`src/rtl/i3c_phy_io_stage.sv`:
```
// Pad I/O stage for an I3C/I2C controller: per-line open-drain/push-pull drive, synchroniser,
// glitch filter, edge pulses and sticky bus-interference detection. Internal loopback: I3C_PHY_LOOPBACK_EN.
module i3c_phy_io_stage #(
   parameter int NumLines    = 2,
   parameter int SyncStages  = 2,
   parameter int FilterWidth = 4,
   parameter int SettleWidth = 8
) (
   input  logic                   clk_i,
   input  logic                   rst_i,
   input  logic [NumLines-1:0]    line_i,
`ifdef I3C_PHY_LOOPBACK_EN
   input  logic                   loopback_i,
`endif
   input  logic [NumLines-1:0]    ctrl_drive_i,
   input  logic [NumLines-1:0]    ctrl_val_i,
   input  logic [NumLines-1:0]    ctrl_pp_i,
   input  logic [FilterWidth-1:0] filter_cnt_i,
   input  logic [SettleWidth-1:0] settle_cnt_i,
   input  logic [NumLines-1:0]    interference_clr_i,
   output logic [NumLines-1:0]    line_o,
   output logic [NumLines-1:0]    line_en_o,
   output logic [NumLines-1:0]    line_filt_o,
   output logic [NumLines-1:0]    line_rise_o,
   output logic [NumLines-1:0]    line_fall_o,
   output logic [NumLines-1:0]    interference_o
);

   localparam logic [NumLines-1:0] AllOnes = {NumLines{1'b1}};

   logic [NumLines-1:0]    sync_r [SyncStages];
   logic [FilterWidth-1:0] filt_cnt_r [NumLines];
   logic [SettleWidth-1:0] settle_r [NumLines];
   logic [NumLines-1:0]    sync_in_s;
   logic [NumLines-1:0]    samp_s;
   logic [NumLines-1:0]    out_nxt_s;
   logic [NumLines-1:0]    en_nxt_s;
   logic [NumLines-1:0]    line_o_r;
   logic [NumLines-1:0]    line_en_r;
   logic [NumLines-1:0]    filt_r;
   logic [NumLines-1:0]    rise_r;
   logic [NumLines-1:0]    fall_r;
   logic [NumLines-1:0]    intf_r;

   // Loopback resolves the driven value against the pull-up: released lines read high.
`ifdef I3C_PHY_LOOPBACK_EN
   assign sync_in_s = loopback_i ? (~line_en_r | line_o_r) : line_i;
`else
   assign sync_in_s = line_i;
`endif
   assign samp_s = sync_r[SyncStages-1];

   // Next pad drive per line from the requested mode.
   always_comb begin
      out_nxt_s = AllOnes;
      en_nxt_s  = {NumLines{1'b0}};
      for (int i = 0; i < NumLines; i++) begin
         case ({ctrl_drive_i[i], ctrl_pp_i[i]})
            2'b11: begin
               out_nxt_s[i] = ctrl_val_i[i];
               en_nxt_s[i]  = 1'b1;
            end
            2'b10: begin
               out_nxt_s[i] = ctrl_val_i[i];
               en_nxt_s[i]  = ~ctrl_val_i[i];
            end
            default: begin
               out_nxt_s[i] = 1'b1;
               en_nxt_s[i]  = 1'b0;
            end
         endcase
      end
   end

   // Registered pad outputs.
   always_ff @(posedge clk_i) begin
      if (rst_i) begin
         line_o_r  <= AllOnes;
         line_en_r <= {NumLines{1'b0}};
      end else begin
         line_o_r  <= out_nxt_s;
         line_en_r <= en_nxt_s;
      end
   end

   // Synchroniser chain, idle-high.
   always_ff @(posedge clk_i) begin
      if (rst_i) begin
         for (int k = 0; k < SyncStages; k++) sync_r[k] <= AllOnes;
      end else begin
         sync_r[0] <= sync_in_s;
         for (int k = 1; k < SyncStages; k++) sync_r[k] <= sync_r[k-1];
      end
   end

   // Glitch filter with edge pulses issued on the same edge as the filtered update.
   always_ff @(posedge clk_i) begin
      if (rst_i) begin
         filt_r <= AllOnes;
         rise_r <= {NumLines{1'b0}};
         fall_r <= {NumLines{1'b0}};
         for (int i = 0; i < NumLines; i++) filt_cnt_r[i] <= {FilterWidth{1'b0}};
      end else begin
         for (int i = 0; i < NumLines; i++) begin
            rise_r[i] <= 1'b0;
            fall_r[i] <= 1'b0;
            if (samp_s[i] == filt_r[i]) begin
               filt_cnt_r[i] <= {FilterWidth{1'b0}};
            end else if (filt_cnt_r[i] >= filter_cnt_i) begin
               filt_r[i]     <= samp_s[i];
               rise_r[i]     <= samp_s[i];
               fall_r[i]     <= ~samp_s[i];
               filt_cnt_r[i] <= {FilterWidth{1'b0}};
            end else begin
               filt_cnt_r[i] <= filt_cnt_r[i] + FilterWidth'(1);
            end
         end
      end
   end

   // Settle timing since the last drive change, then sticky mismatch flag (set beats clear).
   always_ff @(posedge clk_i) begin
      if (rst_i) begin
         intf_r <= {NumLines{1'b0}};
         for (int i = 0; i < NumLines; i++) settle_r[i] <= {SettleWidth{1'b0}};
      end else begin
         for (int i = 0; i < NumLines; i++) begin
            if (!en_nxt_s[i] || (out_nxt_s[i] != line_o_r[i]) || (en_nxt_s[i] != line_en_r[i])) begin
               settle_r[i] <= {SettleWidth{1'b0}};
            end else if (settle_r[i] < settle_cnt_i) begin
               settle_r[i] <= settle_r[i] + SettleWidth'(1);
            end else begin
               settle_r[i] <= settle_cnt_i;
            end
            if (line_en_r[i] && (settle_r[i] == settle_cnt_i) && (filt_r[i] != line_o_r[i])) begin
               intf_r[i] <= 1'b1;
            end else if (interference_clr_i[i]) begin
               intf_r[i] <= 1'b0;
            end else begin
               intf_r[i] <= intf_r[i];
            end
         end
      end
   end

   assign line_o         = line_o_r;
   assign line_en_o      = line_en_r;
   assign line_filt_o    = filt_r;
   assign line_rise_o    = rise_r;
   assign line_fall_o    = fall_r;
   assign interference_o = intf_r;

endmodule
```
`config.mk`:
```
export PLATFORM = asap7
export DESIGN_NAME = i3c_phy_io_stage
export DESIGN_NICKNAME = d
export VERILOG_FILES = /design/src/rtl/i3c_phy_io_stage.sv
export SDC_FILE = /design/constraint.sdc
export NUM_CORES = 1
export LEC_CHECK = 0
export BUFFER_PORTS_ARGS = -buffer_cell BUFx2_ASAP7_75t_R
export CAP_MARGIN = 20
export CORE_ASPECT_RATIO = 0.75
export CORE_MARGIN = 1.2
export CORE_UTILIZATION = 40
export CORNER = WC
export DETAILED_ROUTE_END_ITERATION = 16
export SYNTH_ARGS = -nofsm -noshare
export SYNTH_HDL_FRONTEND = slang
export SYNTH_SLANG_ARGS = --single-unit
```
`constraint.sdc`:
```
# times in ps, capacitances in fF
create_clock -name clk_i -period 1090 [get_ports clk_i]
set_input_delay 163.5 -clock clk_i [delete_from_list [all_inputs] [get_ports clk_i]]
set_output_delay 163.5 -clock clk_i [all_outputs]
set_load 5 [all_outputs]
```
==> impl_metrics.yaml, run 1 <==
status:
  status: "finished, final reports clean"
layout:
  drive_gt1_share_pct: 43.94
  area_growth_pct: 10.07
  multi_input_area_sq_um: 20.00
  seq_area_sq_um: 11.66
  layout.nets: 312
  final_core_utilization_pct: 45.49
  diodes: 0
  n_fill_cell: 440
yosys:
  synthTopCellsByCount: "DFFHQNx1, INVx1, AND2x2"
  synth_comb_area_leader: "simple AND/OR/NAND/NOR gates"
  synth_top_area_share_pct: 33.71
  syn-cell-area_sq_um: 34.60
  post-synth-top-count-cell: "DFFHQNx1"
  syn_avg_cell_area_sq_um: 0.1311
  ys_ff_latch: 40
  synthAdderAreaFrac_pct: 1.138
  synth_cell_types: 33
  synth_area_leaders: "DFFHQNx1, XNOR2x2, XOR2x2"
  async_flop_share_pct: 0
  ys_warn_count: 1
  synth_xor_area_share_pct: 11.13
  yosysTopAreaCell: "DFFHQNx1"
  netlist_instances: 264
  synth-main-ff-cell: "DFFHQNx1"
  ys_seq_area_share_pct: 33.71
  yosys.area_share.simple_pct: 27.01
  synth_compound_area_share_pct: 18.54
  synth_nets: 288
timing:
  timing.final.crit_share_pct: 41.84
  slew_headroom_pct: 61.85
  finalWorstSetupSlack_ps: 633.9
  finalSetupTns_ps: 0
  max_freq_mhz: 2193
  fin_skew_ps: 5.234
  rsz0062_at_grt: "false"
  worstMarginPinSlew_ps: 122.1
  drv_slew: 0
  hold_viol_final: 0
  setup_violations: 0
  post-route-min-period_ps: 456.1
die:
  die_y_um: 10.45
  die_w_um: 13.14
  initial_core_util_pct: 41.33
  std_cell_rows: 29
  die_area_sq_um: 137.4
  core_sq_um: 83.72
  boundaryPins: 36
worst_setup_path:
  critPathMostFrequentCell: "OA211x2"
  arrival_ps: 523
  r2r-end: "settle_r[0][1]"
  worst-r2r-cell-count: 5
  critical_path.cell_chain: "OA211x2, OR5x1, AO21x2, NAND2x1, OA211x2"
  crit_path_top_delay_cell: "DFFHQNx1"
  r2r_start: "settle_r[0][0]"
  required_ps: 1157
  rrSetupSlack_ps: 634
  crit_fanout: 12
  critPathMaxStageDelay_ps: 120
  critPathKind: "reg -> reg"
  cp-end-kind: "flip-flop"
  crit_family: "compound AO/OA/AOI/OAI gates"
  cp-start-kind: "flip-flop"
  crit_buf_inv: 0
global_routing:
  grt_pass1_wl_um: 950
  grtUsageTotal_pct: 5.190
  grt_pass1_vias: 2142
  grt-ovfl-total: 0
  grt_max_degree: 15
pwr:
  ir_drop_mv: 0.8556
  p_per_area_nw_per_um2: 1801
  power.leakage_nw: 489.3
worst_hold_path:
  hold_class: "reg -> reg"
  hp-start: "sync_r[0][0]"
  hold_path_depth: 1
  whs_endpoint: "sync_r[0][2]"
drt:
  dr.pass1.iters: 2
  post_drt_via_cell_ratio: 6.510
  drc_errors: 0
  wl_um: 583
  via_count: 2259
  detail-route-antenna-nets: 0
  avgRoutedWirePerCell_um: 1.680
  initialDrtViolationCount: 65
placement:
  hpwl_um: 464.6
  pre_cts_ws_ps: 548.9
  io_buffers: 35
  gp_congestion: 0.5340
cts:
  cts_buffers: 5
  holdBufCountCts: 0
  cts_buffer_depth: 2
  cts.clk_slew.worst_paths_ps: 40
  htreeDepth: 2
  clk_latency_ps: 82
  cts_sinks: 40
  cts_resized: 0
  post-cts-setup-buffers: 0
  cts_tree: "built"
  cts-root-buf: "BUFx4"
run:
  maxCapViolations: 0
[kinds of logic (layout without fill, tap and decap cells)]
family                     count (synthesis)  count (layout)
AOI/OAI and AO/OA                         57              57
xor gates and xnor gates                  24              24
adders and majority gates                  3               3
buffers and inverters                     41              66
and+or+nand+nor                           99              99
DFF                                       40              40
[cell type report]
class,instances,area share (%)
timing repair buffer,35,6.700
clock buffer,6,2.489
multi-input combinational,183,52.53
sequential,40,30.63
tap,58,4.441
inverter,23,2.718
clock inverter,2,0.4977
[metal layers]
| layer | track usage [%] | share of wire (%) | routed length, um | vias to the layer above |
|---|---|---|---|---|
| M1 | - | - | - | 964 |
| M2 | 13.01 | 48 | 280 | 1179 |
| M3 | 8.605 | 39 | 230 | 94 |
| M4 | 1.802 | 7.9 | 46 | 22 |
| M5 | 2.038 | 4.3 | 25 | 0 |
| M6 | 0 | 0 | 0 | 0 |
| M7 | 0 | 0 | 0 | - |
[where the power goes]
| group | leakage (nW) | internal [W] | switching, W | total [W] |
|---|---|---|---|---|
| clock | 21.3 | 0.0000146 | 0.0000124 | 0.0000270 |
| combinational | 360 | 0.00000313 | 0.00000322 | 0.00000671 |
| sequential | 108 | 0.0000344 | 0.000000407 | 0.0000349 |
| total | 489 | 0.0000521 | 0.0000161 | 0.0000686 |
[registers in the layout, summed over array words and instances (netlist names)]
signal and cells:
line_o 2, line_fall_o 2, interference_o 2, filt_cnt_r 8
line_filt_o 2, settle_r 16, sync_r 4, line_en_o 2
line_rise_o 2
[cell usage in the layout, fill, tap and decap left out, types with 10 or more instances in the layout]
cell type,n
AND2x2,19
AND4x1,15
AO21x1,13
BUFx2,35
DFFHQNx1,40
INVx1,22
NAND2x1,10
NOR2x1,11
OR2x2,11
OR3x1,11
XNOR2x2,13
XOR2x2,11
[metrics by stage]
step	total power [W]	cells	cell area (sq um)	hold slack, ps
2_1_floorplan	0.00004112	264	34.60	67.36
3_3_place_gp	0.00004304	339	36.95	67.50
3_5_place_dp	0.00004306	339	36.95	68.12
4_1_cts	0.00006919	347	38.08	64.95
5_1_grt	0.00007063	347	38.08	67.91
6_report	0.00006861	347	38.08	65.32
[worst max path at each step]
stage	from	end	slack, ps	cells after the start
floorplan	settle_cnt_i[1]	settle_r[0][1]	596	7
global placement	settle_cnt_i[7]	settle_r[1][1]	557	6
detailed placement	settle_cnt_i[7]	settle_r[1][1]	549	6
CTS	settle_r[1][0]	settle_r[1][1]	635	5
global route	settle_r[1][0]	settle_r[1][1]	622	5
finish	settle_r[0][0]	settle_r[0][1]	634	5
No activity file was read; power rests on OpenSTA's default activity.
==> run 2: changes to the inputs <==
==> constraint.sdc (replaced) <==
# times in ps, capacitances in fF
create_clock -name clk_i -period 430 [get_ports clk_i]
set_input_delay 64.5 -clock clk_i [delete_from_list [all_inputs] [get_ports clk_i]]
set_output_delay 64.5 -clock clk_i [all_outputs]
set_load 5 [all_outputs]
==> impl_metrics.yaml, run 2 (synthesis gave the netlist of run 1 again) <==
worst_setup_path:
  critical_path.cell_chain: "XNOR2x2, OR5x1, AO21x2, BUFx3, AND5x1, AO21x2"
  crit_path_top_delay_cell: "DFFHQNx1"
  arrival_ps: 495
  crit_fanout: 9
  cp-start-kind: "flip-flop"
  r2r-end: "settle_r[0][6]"
  critPathKind: "reg -> reg"
  rrSetupSlack_ps: 18
  cp-end-kind: "flip-flop"
  required_ps: 513
  critPathMaxStageDelay_ps: 101
  r2r_start: "settle_r[0][4]"
  worst-r2r-cell-count: 6
  critPathMostFrequentCell: "AO21x2"
placement:
  hpwl_um: 492.6
  gp_congestion: 0.5195
  io_buffers: 35
  dp.cells: 357
cts:
  htreeDepth: 2
  cts_buffers: 5
  cts.clk_slew.worst_paths_ps: 39
  cts_tree: "built"
  holdBufCountCts: 0
  clk_latency_ps: 82
  cts_buffer_depth: 2
  post-cts-setup-buffers: 0
  cts_sinks: 40
  cts_resized: 0
  cts-root-buf: "BUFx4"
drt:
  via_count: 2336
  drc_errors: 0
  dr.pass1.iters: 4
  wl_um: 609
  avgRoutedWirePerCell_um: 1.668
  detail-route-antenna-nets: 0
  initialDrtViolationCount: 56
  post_drt_via_cell_ratio: 6.400
timing:
  timing.final.crit_share_pct: 95.88
  whs_ps: 12.74
  worstMarginPinSlew_ps: 125.3
  drv_slew: 0
  hold_viol_final: 0
  setup_violations: 0
  fin_skew_ps: 4.724
  rsz0062_at_grt: "false"
  slew_headroom_pct: 60.85
  max_freq_mhz: 2426
  finalSetupTns_ps: 0
  post-route-min-period_ps: 412.3
pwr:
  internal-power_w: 0.0001390
  finalPower_w: 0.0001800
  p_per_area_nw_per_um2: 4518
  ir_drop_mv: 2.384
  power.leakage_nw: 523.3
  seqPwrFrac_pct: 49.0
  pwr-share-comb_pct: 9.5
  power_frac_clock_pct: 41.5
  switchingPower_w: 0.00004039
  p_sw_share_pct: 22.44
status:
  status: "finished, final reports clean"
worst_hold_path:
  hold_path_depth: 2
  hp-start: "line_i[1]"
  hold_class: "in -> reg"
  whs_endpoint: "sync_r[0][1]"
global_routing:
  grt_pass1_wl_um: 1010
  grt_max_degree: 15
  grtUsageTotal_pct: 5.474
  grt-ovfl-total: 0
  grt_pass1_vias: 2277
layout:
  diodes: 0
  largest_reg_flops: 16
  top_regs: "settle_r x16, filt_cnt_r x8, sync_r x4"
  final_common_cell: "BUFx2"
  final_cell_mix: "BUFx2, DFFHQNx1, INVx1, AND2x2, AND4x1"
  final_core_utilization_pct: 47.58
  fin_cells: 365
  drive_gt1_share_pct: 47.23
  layout.nets: 330
  top_register: "settle_r"
  area_growth_pct: 15.13
die:
  core_sq_um: 83.72
  std_cell_rows: 29
  boundaryPins: 36
  die_area_sq_um: 137.4
  die_y_um: 10.45
  initial_core_util_pct: 41.33
  die_w_um: 13.14
run:
  maxCapViolations: 0
## run 2: cell types whose count changed in the layout (fill, tap and decap cells not counted)
cell	delta
BUFx10	+1
BUFx2	+15
BUFx3	+2
BUFx6f	+1
CKINVDCx5p33	+1
INVx3	-1
INVx6	-1
## run 2: power by group through the flow
stage	Sequential (W)	Combinational (W)	Clock, W
floorplan	0.0000917	0.0000118	0
global placement	0.0000918	0.0000170	0
detailed placement	0.0000918	0.0000171	0
CTS	0.0000882	0.0000171	0.0000761
global route	0.0000882	0.0000180	0.0000786
finish	0.0000882	0.0000170	0.0000748
## run 2: layout make-up
type | instances | area, sq um
clock inverters | 1 | 0.3208
flip-flops and latches | 40 | 11.66
fillers | 455 | 43.89
repair buffers | 53 | 3.966
clock buffers | 7 | 1.152
well taps | 58 | 1.691
multi-input cells | 183 | 20.00
inverters | 23 | 1.035
## run 2: how the worst max path moves through the flow
stage	end	start	cells after the start
6_report	settle_r[0][6]	settle_r[0][4]	6
2_1_floorplan	settle_r[0][1]	settle_r[0][4]	6
4_1_cts	settle_r[0][6]	settle_r[0][4]	6
3_3_place_gp	settle_r[1][2]	settle_r[1][0]	6
5_1_grt	settle_r[0][3]	settle_r[0][4]	6
3_5_place_dp	settle_r[0][6]	settle_cnt_i[4]	7
## run 2: stage by stage
step | setup slack (ps) | instance area (sq um)
floorplan | 10.10 | 34.60
global placement | 14.27 | 38.36
detailed placement | 12.97 | 38.36
CTS | 15.97 | 39.83
global route | 5.189 | 39.83
finish | 17.71 | 39.83
## run 2: layer usage
| layer | track usage, % | vias to the layer above | wire length [um] |
|---|---|---|---|
| M1 | - | 1000 | - |
| M2 | 13.74 | 1231 | 298 |
| M3 | 9.226 | 81 | 247 |
| M4 | 1.717 | 24 | 35 |
| M5 | 2.128 | 0 | 28 |
| M6 | 0 | 0 | 0 |
| M7 | 0 | - | 0 |
## run 2: critical path, delay by kind of cell (launching register included)
family / cells / cell delay, ps
AO/OA/AOI/OAI: 2 / 88
AND/OR/NAND/NOR: 2 / 119
flip-flops: 1 / 101
XOR/XNOR: 1 / 64
buffers and inverters: 1 / 43
==> run 3: changes to the inputs <==
==> constraint.sdc (replaced) <==
# times in ps, capacitances in fF
create_clock -name clk_i -period 475 [get_ports clk_i]
set_input_delay 71.25 -clock clk_i [delete_from_list [all_inputs] [get_ports clk_i]]
set_output_delay 71.25 -clock clk_i [all_outputs]
set_load 5 [all_outputs]
==> impl_metrics.yaml, run 3 (synthesis gave the netlist of run 1 again) <==
cts:
  htreeDepth: 2
  post-cts-setup-buffers: 0
  clk_latency_ps: 83
  cts-root-buf: "BUFx4"
  holdBufCountCts: 0
  cts.clk_slew.worst_paths_ps: 40
  cts_resized: 0
  cts_sinks: 40
  cts_buffers: 5
  cts_tree: "built"
  cts_buffer_depth: 2
timing:
  max_freq_mhz: 2285
  worstMarginPinSlew_ps: 129.2
  finalSetupTns_ps: 0
  setup_violations: 0
  slew_headroom_pct: 59.62
  drv_slew: 0
  post-route-min-period_ps: 437.7
  fin_skew_ps: 5.259
  rsz0062_at_grt: "false"
  hold_viol_final: 0
  whs_ps: 18.16
  timing.final.crit_share_pct: 92.14
pwr:
  p_sw_share_pct: 21.34
  p_per_area_nw_per_um2: 4429
  power.leakage_nw: 507.8
  finalPower_w: 0.0001725
  switchingPower_w: 0.00003680
  internal-power_w: 0.0001352
  pwr-share-comb_pct: 8.8
  power_frac_clock_pct: 44.9
  seqPwrFrac_pct: 46.3
  ir_drop_mv: 2.717
worst_setup_path:
  crit_fanout: 9
  crit_buf_inv: 1
  required_ps: 542
  critPathKind: "reg -> reg"
  critPathMaxStageDelay_ps: 108
  cp-start-kind: "flip-flop"
  crit_path_top_delay_cell: "DFFHQNx1"
  cp-end-kind: "flip-flop"
  crit_family: "compound AO/OA/AOI/OAI gates"
  arrival_ps: 505
  critical_path.cell_chain: "XNOR2x2, OR5x1, AO21x2, BUFx2, AOI21x1, OA21x2"
die:
  core_sq_um: 83.72
  initial_core_util_pct: 41.33
  die_y_um: 10.45
  die_w_um: 13.14
  std_cell_rows: 29
  boundaryPins: 36
  die_area_sq_um: 137.4
layout:
  n_fill_cell: 427
  diodes: 0
  drive_gt1_share_pct: 45.27
  top_regs: "settle_r x16, filt_cnt_r x8, sync_r x4"
  final_area_sq_um: 38.94
  largest_reg_flops: 16
  top_register: "settle_r"
  final_cell_mix: "BUFx2, DFFHQNx1, INVx1, AND2x2, AND4x1"
  area_growth_pct: 12.56
  layout.nets: 319
  final_common_cell: "BUFx2"
global_routing:
  grtUsageTotal_pct: 5.412
  grt-ovfl-total: 0
  grt_max_degree: 15
  grt_pass1_wl_um: 988
  grt_pass1_vias: 2157
drt:
  dr.pass1.iters: 3
  wl_um: 593
  initialDrtViolationCount: 37
  detail-route-antenna-nets: 0
  drc_errors: 0
  avgRoutedWirePerCell_um: 1.675
  post_drt_via_cell_ratio: 6.446
  via_count: 2282
run:
  maxCapViolations: 0
status:
  status: "finished, final reports clean"
placement:
  hpwl_um: 471.7
  place_area_sq_um: 37.46
  gp_congestion: 0.5356
  io_buffers: 35
worst_hold_path:
  hold_class: "in -> reg"
-- run 3: final timing paths --
| path | from | end | slack (ps) | cells after the start |
|---|---|---|---|---|
| max reg2reg | settle_r[1][4] | settle_r[1][3] | 37 | 6 |
| min | line_i[1] | sync_r[0][1] | 18 | 2 |
| max | settle_r[1][4] | settle_r[1][3] | 37 | 6 |
| min reg2reg | sync_r[0][0] | sync_r[0][2] | 66 | 1 |
-- run 3: power groups by stage --
stage	combinational, W	sequential (W)	clock [W]
floorplan	0.0000107	0.0000830	0
global placement	0.0000152	0.0000831	0
detailed placement	0.0000153	0.0000831	0
CTS	0.0000154	0.0000798	0.0000786
global route	0.0000162	0.0000798	0.0000809
finish	0.0000152	0.0000798	0.0000774
-- run 3: final cells by class --
class	instances	area, sq um	area share (%)
clock buffer	7	1.385	3.557
clock inverter	1	0.1021	0.2621
inverter	23	1.035	2.658
sequential	40	11.66	29.95
timing repair buffer	42	3.062	7.862
multi-input combinational	183	20.00	51.37
tap	58	1.691	4.343
-- run 3: per-layer routing --
| layer | GRT usage (%) | routed length, um | up-vias |
|---|---|---|---|
| M1 | - | - | 978 |
| M2 | 13.72 | 286 | 1196 |
| M3 | 8.716 | 237 | 84 |
| M4 | 1.886 | 41 | 24 |
| M5 | 2.278 | 27 | 0 |
| M6 | 0 | 0 | 0 |
| M7 | 0 | 0 | - |
-- run 3: per-stage QoR --
stage	setup slack [ps]	instances	utilization (%)
6_report	37.33	354	46.52
5_1_grt	25.78	354	46.52
4_1_cts	38.29	354	46.52
3_5_place_dp	30.24	346	44.74
3_3_place_gp	35.70	346	44.74
2_1_floorplan	55.10	264	-
